[config.mk]
export PLATFORM = ihp-sg13g2
export DESIGN_NAME = dip_array_ctrl
export DESIGN_NICKNAME = d
export VERILOG_FILES = /design/src/rtl/dip_pkg.sv /design/src/rtl/step_counter.sv /design/src/rtl/dip_array_ctrl.sv
export SDC_FILE = /design/constraint.sdc
export NUM_CORES = 1
export LEC_CHECK = 0
export BUFFER_PORTS_ARGS = -buffer_cell sg13g2_buf_2
export CAP_MARGIN = 25
export CELL_PAD_IN_SITES_DETAIL_PLACEMENT = 1
export CELL_PAD_IN_SITES_GLOBAL_PLACEMENT = 1
export CORE_AREA = 20 20 83 86
export CTS_CLUSTER_DIAMETER = 60
export DETAILED_ROUTE_END_ITERATION = 6
export DIE_AREA = 0 0 103 106
export PLACE_DENSITY_LB_ADDON = 0.08
export RECOVER_POWER = 50
export SLEW_MARGIN = 40
export SYNTH_ARGS = -nofsm -noshare
export SYNTH_HDL_FRONTEND = slang
export SYNTH_SLANG_ARGS = --single-unit
[constraint.sdc]
create_clock -name clk -period 1.4 [get_ports clk]
set_input_delay 0 -clock clk [delete_from_list [all_inputs] [get_ports clk]]
set_output_delay 0 -clock clk [all_outputs]
set_load 0.02 [all_outputs]
[src/rtl/dip_pkg.sv]
// Shared types and default sizing for the DiP systolic array sequencing logic.
package dip_pkg;

   typedef enum logic [2:0] {
      IDLE,
      LOAD_W,
      STREAM,
      FLUSH,
      DRAIN,
      DONE
   } ctrl_state_t;

   localparam int DIP_N        = 4;
   localparam int DIP_PIPE_LAT = 4;

endpackage

[src/rtl/step_counter.sv]
// Up-counter with a terminal-count flag: the target side of the inc/isMax protocol.
module step_counter #(
   parameter int W = 2
) (
   input  logic         clk,
   input  logic         rst_n,
   input  logic         clr,
   input  logic         inc,
   input  logic [W-1:0] max_val,
   output logic         is_max,
   output logic [W-1:0] value
);

   logic [W-1:0] value_q;

   // A clear always wins so a phase exit on the terminal count restarts at zero.
   always_ff @(posedge clk or negedge rst_n) begin
      if (!rst_n) begin
         value_q <= '0;
      end else if (clr) begin
         value_q <= '0;
      end else if (inc) begin
         value_q <= value_q + 1'b1;
      end
   end

   assign value  = value_q;
   assign is_max = (value_q == max_val);

endmodule

[src/rtl/dip_array_ctrl.sv]
// Phase sequencer for the DiP array: weight load, input streaming, pipeline
// flush and result drain, each phase ended by a step counter's terminal flag.
module dip_array_ctrl
   import dip_pkg::*;
#(
   parameter int N        = DIP_N,
   parameter int PIPE_LAT = DIP_PIPE_LAT,
   parameter int IW       = $clog2(N),
   parameter int FW       = $clog2(PIPE_LAT + 1)
) (
   input  logic          clk,
   input  logic          rst_n,
   input  logic          start,
   input  logic          skip_load,
   input  logic          out_ready,
   output logic          busy,
   output logic          done,
   output logic          weight_load_en,
   output logic [IW-1:0] weight_row_sel,
   output logic          input_valid,
   output logic [IW-1:0] input_row_idx,
   output logic          acc_clear,
   output logic          out_valid,
   output logic [IW-1:0] out_row_idx
);

   localparam logic [IW-1:0] ROW_MAX   = IW'(N - 1);
   localparam logic [FW-1:0] FLUSH_MAX = FW'(PIPE_LAT - 1);

   ctrl_state_t   state_q;
   ctrl_state_t   state_d;
   logic          busy_q;
   logic          done_q;
   logic          weight_load_en_q;
   logic          input_valid_q;
   logic          out_valid_q;

   logic [IW-1:0] row_val;
   logic          row_max;
   logic          row_inc;
   logic [FW-1:0] flush_val;
   logic          flush_max;
   logic          flush_inc;
   logic          cnt_clr;

   // Every phase exit is taken on a counter's is_max; only DRAIN also waits on the consumer.
   always_comb begin
      state_d = state_q;
      case (state_q)
         IDLE:    if (start)                state_d = skip_load ? STREAM : LOAD_W;
         LOAD_W:  if (row_max)              state_d = STREAM;
         STREAM:  if (row_max)              state_d = FLUSH;
         FLUSH:   if (flush_max)            state_d = DRAIN;
         DRAIN:   if (row_max && out_ready) state_d = DONE;
         DONE:                              state_d = IDLE;
         default:                           state_d = IDLE;
      endcase
   end

   assign cnt_clr   = (state_d != state_q);
   assign row_inc   = (state_q == LOAD_W) || (state_q == STREAM) ||
                      ((state_q == DRAIN) && out_ready);
   assign flush_inc = (state_q == FLUSH) && (flush_val != FLUSH_MAX);

   step_counter #(.W(IW)) u_row_cnt (
      .clk     (clk),
      .rst_n   (rst_n),
      .clr     (cnt_clr),
      .inc     (row_inc),
      .max_val (ROW_MAX),
      .is_max  (row_max),
      .value   (row_val)
   );

   step_counter #(.W(FW)) u_flush_cnt (
      .clk     (clk),
      .rst_n   (rst_n),
      .clr     (cnt_clr),
      .inc     (flush_inc),
      .max_val (FLUSH_MAX),
      .is_max  (flush_max),
      .value   (flush_val)
   );

   // Phase flags are registered from the next state so they line up with state_q.
   always_ff @(posedge clk or negedge rst_n) begin
      if (!rst_n) begin
         state_q          <= IDLE;
         busy_q           <= 1'b0;
         done_q           <= 1'b0;
         weight_load_en_q <= 1'b0;
         input_valid_q    <= 1'b0;
         out_valid_q      <= 1'b0;
      end else begin
         state_q          <= state_d;
         busy_q           <= (state_d == LOAD_W) || (state_d == STREAM) ||
                             (state_d == FLUSH)  || (state_d == DRAIN);
         done_q           <= (state_d == DONE);
         weight_load_en_q <= (state_d == LOAD_W);
         input_valid_q    <= (state_d == STREAM);
         out_valid_q      <= (state_d == DRAIN);
      end
   end

   assign busy           = busy_q;
   assign done           = done_q;
   assign weight_load_en = weight_load_en_q;
   assign input_valid    = input_valid_q;
   assign out_valid      = out_valid_q;
   assign weight_row_sel = weight_load_en_q ? row_val : '0;
   assign input_row_idx  = input_valid_q ? row_val : '0;
   assign out_row_idx    = out_valid_q ? row_val : '0;
   assign acc_clear      = input_valid_q && (row_val == '0);

endmodule

### Word-level counts from Yosys, hierarchy flattened

Cells that the tools add are included.

| operators by class | value |
|---|---|
| eq/ne operators | 13 |
| $add $sub $neg | 2 |
| reductions and logical operators | 13 |
| multiplexer cells | 14 |

Operators with widths:

| cell | number |
|---|---|
| $mux 3 | 7 |
| $eq 3x2->1 const B | 5 |
| $pmux 3 s5 | 1 |
| $mux 2 | 6 |
| $eq 3x3->1 const B | 3 |
| $eq 3x1->1 const B | 2 |
| $logic_or 1x1->1 | 5 |
| $logic_and 1x1->1 | 4 |
| $reduce_bool 2->1 | 2 |
| $add 3x1->3 const B | 1 |
| $logic_not 3->1 | 1 |
| $ne 3x2->1 const B | 1 |
| $ne 3x3->1 | 1 |
| $add 2x1->2 const B | 1 |
| $eq 2x2->1 const B | 1 |
| $logic_not 2->1 | 1 |

| word-level totals | value |
|---|---|
| register bits | 13 |
| output and inout bits | 12 |
| logic and storage cells | 50 |

### Logic depth before layout (Yosys ltp)

Gate-level depths: netlist of run 1.

| logic depth | value |
|---|---|
| depth in word-level cells | 8 |
| mapped depth | 6 |
| gate-level depth less buffers | 5 |

### Hierarchy

From an unflattened synthesis of run 1, not the netlist that was laid out.

| second synthesis, totals | value |
|---|---|
| cell total of the unflattened synthesis | 84 |
| area total of the unflattened synthesis | 1362.5 sq um |

By module, submodules not included:

| module | times used | area each (sq um) | cells an instance | sequential area each (sq um) |
|---|---|---|---|---|
| dip_array_ctrl | 1 | 879.9 | 58 | 391.9 |
| step_counter (u_flush_cnt) | 1 | 281.2 | 15 | 147.0 |
| step_counter (u_row_cnt) | 1 | 201.4 | 11 | 98.0 |

### Worst setup path before layout of run 1

Ideal clock, no wire load.

| path | value |
|---|---|
| path kind | reg2reg |
| from | register state_q[0] |
| to | register u_flush_cnt.value_q[2] (netlist: u_flush_cnt.value[2]) |
| path buffers | 1 |
| arrival time | 891 ps |
| cell stages (with the launch flop) | 7 |
| slack | 371 ps |
| data required time | 1262 ps |
| clock period less this slack | 1029 ps |
| cell sequence | dfrbpq_1 -> buf_16 -> nor2b_2 -> and3_2 -> nor3_2 -> mux2_2 -> nor4_2 |

| on the way | value |
|---|---|
| cells in the longest elaborated chain, start to end | 4 |

Ends and longest elaborated chain:

| element | line | source |
|---|---|---|
| start, declared | dip_array_ctrl.sv:30 | `ctrl_state_t state_q;` |
| start signal, assigned | dip_array_ctrl.sv:95 | `state_q <= state_d;` |
| $eq 3x3->1, or another cell as far along | dip_array_ctrl.sv:49 | `case (state_q)` |
| $pmux 3 s5 | dip_array_ctrl.sv:49 |  |
| $ne 3x3->1 | dip_array_ctrl.sv:60 | `assign cnt_clr = (state_d != state_q);` |
| $mux 3 or $reduce_bool 2->1 (tied branches) | n/a |  |
| end signal, assigned | step_counter.sv:23 | `value_q <= value_q + 1'b1;` |
| end, declared | step_counter.sv:14 | `logic [W-1:0] value_q;` |

Parallel ways exist; a longest one is shown, timed or not.
A chain may end at the register's enable or synchronous reset.

### Worst setup path after layout of run 1

| path | value |
|---|---|
| from | register state_q[1] |
| to | register u_flush_cnt.value_q[2] (netlist: u_flush_cnt.value[2]) |

The elaborated chain is that of the path after synthesis.

==> results of run 1 <==
power by group:
part	switching [W]	total [W]	internal, W
combinational	0.000271	0.000489	0.000218
sequential	0.0000792	0.000725	0.000646
clock	0.0000780	0.000123	0.0000454
cell usage in the layout, fill, tap and decap left out, types with 3 or more instances in the layout:
master           netlist  final
sg13g2_a21oi_1         4      4
sg13g2_and2_1          8      8
sg13g2_buf_1           0     10
sg13g2_buf_2           0     12
sg13g2_dfrbpq_1       13     13
sg13g2_inv_1           7      8
sg13g2_nand2_1         5      5
sg13g2_nand2b_1        3      3
sg13g2_nand3b_1        3      3
sg13g2_nor2_1          6      6
sg13g2_nor3_1          5      5
sg13g2_o21ai_1         4      4
sg13g2_xor2_1          3      3
final cells by class:
class	count	area (sq um)
clock buffers	3	27.2
clock inverters	1	5.44
fillers	286	2280
inverters	8	45.4
multi-input cells	60	628
flip-flops and latches	13	637
repair buffers	19	154
cells by family (layout without fill, tap and decap cells):
group	Yosys count	in the layout
mux	2	2
flops	13	13
buf+inv	10	31
xor+xnor	3	3
compound gates	9	9
simple gates	46	46
worst paths after layout:
kind,start,to,slack (ns),cells past startpoint
worst max-delay path,state_q[1],u_flush_cnt.value[2],0.16,5
worst min-delay path,out_ready,done,0.003,3
worst max register to register,state_q[1],u_flush_cnt.value[2],0.16,5
worst min register to register,u_flush_cnt.value[2],u_flush_cnt.value[2],0.30,2
max in group asynchronous,rst_n,input_valid,1.00,2
min in group asynchronous,rst_n,u_flush_cnt.value[2],0.14,1
per-layer routing:
metal | GRT usage, % | routed length (um) | vias up
Metal2 | 8.28 | 1270 | 292
Metal4 | 0 | 3 | 0
Metal1 | - | - | 330
Metal3 | 5.63 | 1250 | 4
Metal5 | 0 | 0 | -
state kept, by name, summed over array words and instances (netlist names):
name and count:
out_valid 1, busy 1, state_q 3, u_flush_cnt.value 3, weight_load_en 1, input_valid 1
done 1, u_row_cnt.value 2
per-stage QoR:
stage          instances  total power (W)  util (%)
2_1_floorplan         83          0.00114         -
3_3_place_gp         100          0.00124      39.1
3_5_place_dp         100          0.00124      39.1
4_1_cts              104          0.00136      40.0
5_1_grt              104          0.00142      39.7
6_report             104          0.00134      39.7
critical path, delay by kind of cell (launching register included):
kind                   cells  cell delay (ns)
AND/OR/NAND/NOR            3             0.42
flip-flops                 1             0.31
multiplexers               1             0.25
buffers and inverters      1             0.11
==> results by stage, run 1 <==
Global routing:
- The overall overflow remaining after global route is 0.
- Entering global routing, the biggest net connects 9 pins.
- The via count of the first global-routing pass is 657.
- The first-pass GRT wire length is approximately 4.0 mm.
- The initial antenna violation count is 0.
- In the global route stage, overall resource usage came out at 3.38%.

Yosys:
- Among all flip-flop cells after synthesis, the most frequent one is sg13g2_dfrbpq_1.
- The sequential share of the synthesized area is 45.5%.
- Dividing the synthesized area by the synthesized cell count gives 16.9 sq um.
- Counting flops and latches in the post-synthesis netlist gives 13.
- For this run, the number of Yosys warnings is 1.
- The mapped netlist covers 1400 sq um.
- The combinational family with the most area after synthesis is simple AND/OR/NAND/NOR gates.
- The number of nets in the synthesized netlist is 88.
- Ranked by instance count, the synthesized netlist is headed by sg13g2_dfrbpq_1, sg13g2_and2_1, sg13g2_inv_1.
- The cell with the most instances after synthesis is sg13g2_dfrbpq_1.
- The portion of synthesized area spent on multiplexers is 2.72%.
- The fraction of synthesized cell area in xor and xnor cells is 3.11%.
- The most area-hungry cell type in the Yosys netlist is sg13g2_dfrbpq_1.
- The top cell type's share of synthesized area is 45.5%.
- By area the synthesized netlist is led by sg13g2_dfrbpq_1, sg13g2_buf_16, sg13g2_and2_1.
- The synthesized netlist devotes 6.22% of its cell area to compound gates.
- Synthesis handed over a netlist of 83 instances.
- Synthesis instantiated 29 different standard cells from the library.
- The post-synthesis simple-gate area fraction is 32.8%.

Floorplanning:
- The number of placement rows is 16.
- For this configuration, the core starts out at a cell density of 37.1%.
- The core region is 3770 sq um.
- The flow inserted 0 tap cells.
- The die span in y is 106 um.
- The floorplan step set the die width to 103 um.
- The number of placed I/O pins is 17.
- The die covers 10,900 sq um.

Critical path:
- The required arrival time at the worst endpoint is 1.43 ns.
- In this run the worst path has a maximum fanout of 8.
- The worst setup path is launched from a flip-flop.
- The worst setup path is captured at a flip-flop.
- The critical path goes through inv_2, and4_1, nor3_2, mux2_2, nor4_2.
- The worst setup path is of the reg2reg kind.
- Data arrives at the worst endpoint at 1.27 ns.
- The maximum single-stage delay on the critical path is 0.31 ns.
- The cell with the largest stage delay on the worst path is sg13g2_dfrbpq_1.

Timing:
- The number of pins with negative max-slew slack in the final report is 0.
- Measured against its own limit, the worst slew margin works out to slightly above 90%.
- The final count of hold timing violations is 0.
- The final worst setup slack is 0.163 ns.
- In the finished design, the share of the clock period the worst path needs comes to 88.4%.
- The number of max-fanout violations in the final report is 0.
- Setup repair after global routing left no endpoint under its margin.
- The slew of the pin with the lowest slew margin is 0.231 ns.
- The final hold slack is 0.00298 ns.
- On the final layout, the worst clock skew is 0.0131 ns.
- The final-report setup violation count is 0.
- The timing-limited maximum frequency is 808 MHz.
- The aggregate negative setup slack is 0 ns.
- The final critical path time including I/O delays and setup is about 1.2 ns.

Clock tree:
- Clock-pin slew was measured on the worst setup and hold paths at 0.08 ns.
- The clock drives 13 sinks.
- Counting the buffers created by CTS gives 3.
- The total of hold buffers inserted after clock tree synthesis is 0.
- The clock passes through at most 2 buffers.
- The root buffer cell is sg13g2_buf_2.
- The number of setup buffers added after CTS is 0.
- CTS built an H-tree with a depth of 1.
- Post-CTS repair changed the size of 0 cells.
- The TritonCTS clock tree is built.
- At the later pin of the worst-skew pair, clock insertion delay measures 0.18 ns.

Finish:
- The final instance area is 1500 sq um.
- 0 antenna diodes ended up in the layout.
- The proportion of layout cells with a drive suffix above 1 is ~20%.
- The layout overhead on the synthesized area is 6.87%.
- The count of nets after finishing is between 100 and 150.

Outcome:
- The run finished with clean final reports.

Routing:
- Summed over all layers, the routed wires come to 2.52 mm.
- The routed wirelength normalized by instance count is 24.3 um.
- For this run, design rule violations remaining after detail routing come to 0.
- The detailed-routing iteration count for the pre-antenna-repair pass is 4.
- The routed layout has 626 vias.
- The per-cell via count in the routed design is between 6 and 7.
- In this run, the number of DRC markers left after iteration 0 of detailed routing was 37.
- The count of nets left with antenna violations once routing finished came out at 0.

Power and ir drop:
- Dividing total power by cell area gives a power density of between 800 and 900 nW/um^2.
- The peak supply drop is 3.68 mV.
- The analysis attributes to cell leakage a power of 136 nW.

Place:
- The port buffer count is 16.
- The placed wire-length estimate is 2.06 mm.
- The total cell area at the placement stage is 1480 sq um.
- At the placement stage, the worst setup path has a slack of between 0.2 and 0.25 ns.
- The last weighted congestion value of the routability-driven placer is 0.501.

Hold path:
- The kind of path behind the tightest hold check is in2reg.

Run:
- The count of maximum capacitance violations is 0.
Power figures use the tool's default switching activity.
==> inputs of run 2 (changes only) <==
Clock period 1.4 ns to 1.5 ns, I/O delays scaled along.
==> run 2 against run 1 <==
Compared with the run above: first-iteration DRC count decreased by 24%; sequential cell count is the same; power fell by 6.9%; hold slack improved by 0.0092 ns; non-clock buffer count unchanged; highest routed layer unchanged.
==> results by stage, run 2 (synthesis gave the netlist of run 1 again) <==
Outcome:
- The flow ran to the end, and the final reports show no timing, DRC or antenna violations.

Global routing:
- The first global-routing pass estimated 4.18 mm of wire.
- The overall track demand over capacity in global routing is 3.53%.
- The via count of the first global-routing pass is 691.
- The pin count of the biggest net entering global routing is 9.
- Summed over all layers, the global routing overflow is 0.
- The initial antenna violation count is 0.

Floorplanning:
- The floorplan core area is 3770 sq um.
- The starting density of the core is 37.1%.
- The die is 106 um tall.
- The die is 103 um wide.
- Tap insertion was completed with 0 tapcells.
- The number of placement rows is 16.
- For this design the top-level I/O count stands at 17.
- The die area is around 11,000 sq um.

Routing:
- In this run the top signal layer used is Metal4.
- The per-cell via count in the routed design is 5.92.
- The routed layout has 616 vias.
- The pre-antenna-repair detailed-routing pass consisted of 4 iterations.
- The iteration-0 DRC count of the detailed router is 28.
- After detailed routing, the number of remaining DRC violations is 0.
- The total length of routed wires is 2.54 mm.
- The routed wirelength normalized by instance count is 24.4 um.
- The Metal2 layer wirelength in the final routing is 1.28 mm.
- The length of routed Metal3 wiring is roughly 1.2 mm.
- The amount of wire on Metal4 after detailed routing is 24 um.
- The number of nets with antenna violations after detailed routing is 0.

Timing:
- Setup repair after global routing left no endpoint under its margin.
- Static timing analysis puts the maximum clock frequency at 807 MHz.
- At the pin with the least slew margin, the transition time is 0.236 ns.
- Setup violations remaining at the end of the flow were counted as 0.
- The number of pins with negative max-slew slack in the final report is 0.
- Headroom to the max-slew limit came out at 90.6%.
- After layout, the worst path uses approximately 83% of the clock period.
- The final count of hold timing violations was 0.
- Setup total negative slack on the finished layout was measured at 0 ns.
- Between clock sinks in the finished design, the worst skew comes to 0.0137 ns.
- The smallest clock period supported by the final layout is computed as 1.24 ns.
- The final worst setup slack is 0.260 ns.
- The number of max-fanout violations in the final report was 0.

Finish:
- The sequential cells in the finished layout cover a total of 637 sq um.
- The area of combinational cells with multiple inputs is about 630 sq um.
- The count of placed standard cells in the final layout, fillers left out is 104.
- The layout overhead on the synthesized area is 6.87%.
- The filler cell count in the final layout is 282.
- Of the cells placed in the final design, the portion with a size suffix greater than 1 is about a fifth.
- Leaving out fill and tap cells, the most frequent cell in the layout is sg13g2_dfrbpq_1.
- For this run, the post-layout net count is 110.
- The repair_antennas step left the layout with diodes totalling 0.
- Cells fill 39.7% of the core in the end.
- The top cell types in the final layout, fill and taps aside, are sg13g2_dfrbpq_1, sg13g2_buf_2, sg13g2_buf_1, sg13g2_inv_1, sg13g2_and2_1.

Critical path:
- The peak fanout along the critical path is 8.
- The arrival time at the worst endpoint is 1.27 ns.
- The worst-case reg-to-reg path depth is 5.
- The family of cells with the greatest summed delay on the critical path is simple AND/OR/NAND/NOR gates.
- The endpoint identified for the worst register-to-register timing path is u_flush_cnt.value[2].
- The setup check on the worst reg-to-reg path leaves a slack of 0.26 ns.
- In this run the critical register-to-register path is launched from state_q[1].
- The count of buffer and inverter cells on the critical path is 1.
- By startpoint and endpoint, the worst setup path is classified as reg2reg.
- The critical path endpoint category is a flip-flop.
- The cell with the largest stage delay on the worst path is sg13g2_dfrbpq_1.
- The maximum single-stage delay on the critical path is ~0.3 ns.
- The worst setup path is launched from a flip-flop.
- Traced cell by cell, the critical path runs through inv_2, and4_1, nor3_2, mux2_2, nor4_2.
- The required arrival time at the worst endpoint is 1.53 ns.

Power and ir drop:
- In this run the static leakage power is between 100 and 150 nW.
- The completed layout was analyzed and its total power is around 0.0012 W.
- The internal power of the cells totals approximately 0.00085 W.
- The proportion of power drawn by the clock network is 9.0%.
- The switching share of total power is a little under a third.
- The power share of the combinational group is between 30 and 40%.
- For this design the total switching power over the nets is 0.000396 W.
- Dividing total power by cell area gives a power density of a little over 800 nW/um^2.
- Sequential cells account for 54.3% of the total power.
- VDD sags by at most 2.33 mV.

Clock tree:
- At the later pin of the worst-skew pair, clock insertion delay measures 0.18 ns.
- After clock tree synthesis, the clock-pin slew on the worst setup and hold paths is 0.08 ns.
- The number of sinks on the clock net is 13.
- After clock tree synthesis, the repair step resized 0 gates.
- The number of clock buffers added by TritonCTS is 3.
- The number of setup buffers added after CTS is 0.
- The root buffer cell is sg13g2_buf_2.
- The total of hold buffers inserted after clock tree synthesis is 0.
- CTS built an H-tree with a depth of 1.
- The TritonCTS clock tree is built.
- The clock passes through at most 2 buffers.

Hold path:
- The kind of path behind the tightest hold check is in2reg.
- The worst hold path begins at out_ready.
- Counting instances, the worst hold path has a depth of 3.
- The worst hold path terminates at done.

Place:
- Summed over all nets, the half-perimeter wirelength after detailed placement is 2.08 mm.
- In this run the tool buffered the top-level ports with 16 buffer cells.
- Before CTS, the worst setup slack after placement is 0.282 ns.
- The last weighted congestion value of the routability-driven placer is 0.501.
- After detailed placement, the design holds a cell count of 100.

Run:
- Max-cap violations in this run came to 0.
-- run 2: cell counts in the layout (fill, tap and decap cells not counted) --
Identical to the previous run, type by type.
-- run 2: worst max-delay path by stage --
stage                     cells after the start                    to       start
after floorplan                               6  u_flush_cnt.value[2]  state_q[0]
after global placement                        5  u_flush_cnt.value[2]  state_q[1]
after detailed placement                      5  u_flush_cnt.value[2]  state_q[1]
after CTS                                     5  u_flush_cnt.value[2]  state_q[1]
after global routing                          5  u_flush_cnt.value[2]  state_q[1]
final                                         5  u_flush_cnt.value[2]  state_q[1]
-- run 2: through the flow --
stage	hold slack [ns]	cell area [sq um]
3_3_place_gp	0.205	1480
5_1_grt	0.00516	1500
2_1_floorplan	0.0970	1400
3_5_place_dp	0.204	1480
6_report	0.0122	1500
4_1_cts	0.00271	1510
-- run 2: final cells by class --
cell class	count	area share, %
multi-input combinational	60	41.9
inverter	8	3.03
clock inverter	1	0.364
timing repair buffer	19	10.3
sequential	13	42.5
clock buffer	3	1.82
-- run 2: worst register-to-register path, stage by stage (launching register included) --
cell	delay, ns
sg13g2_dfrbpq_1	0.30
sg13g2_inv_2	0.12
sg13g2_and4_1	0.12
sg13g2_nor3_2	0.16
sg13g2_mux2_2	0.25
sg13g2_nor4_2	0.14
-- run 2: power by group through the flow --
stage	Sequential, W	Clock [W]	Combinational, W
after floorplan	0.000688	0	0.000380
after global placement	0.000688	0	0.000473
after detailed placement	0.000690	0	0.000468
after CTS	0.000680	0.000118	0.000469
after global routing	0.000689	0.000131	0.000509
final	0.000676	0.000112	0.000456
-- run 2: metal layers --
layer,up-vias,GRT usage [%]
Metal2,282,8.69
Metal4,0,0
Metal1,330,-
Metal5,-,0
Metal3,4,5.83
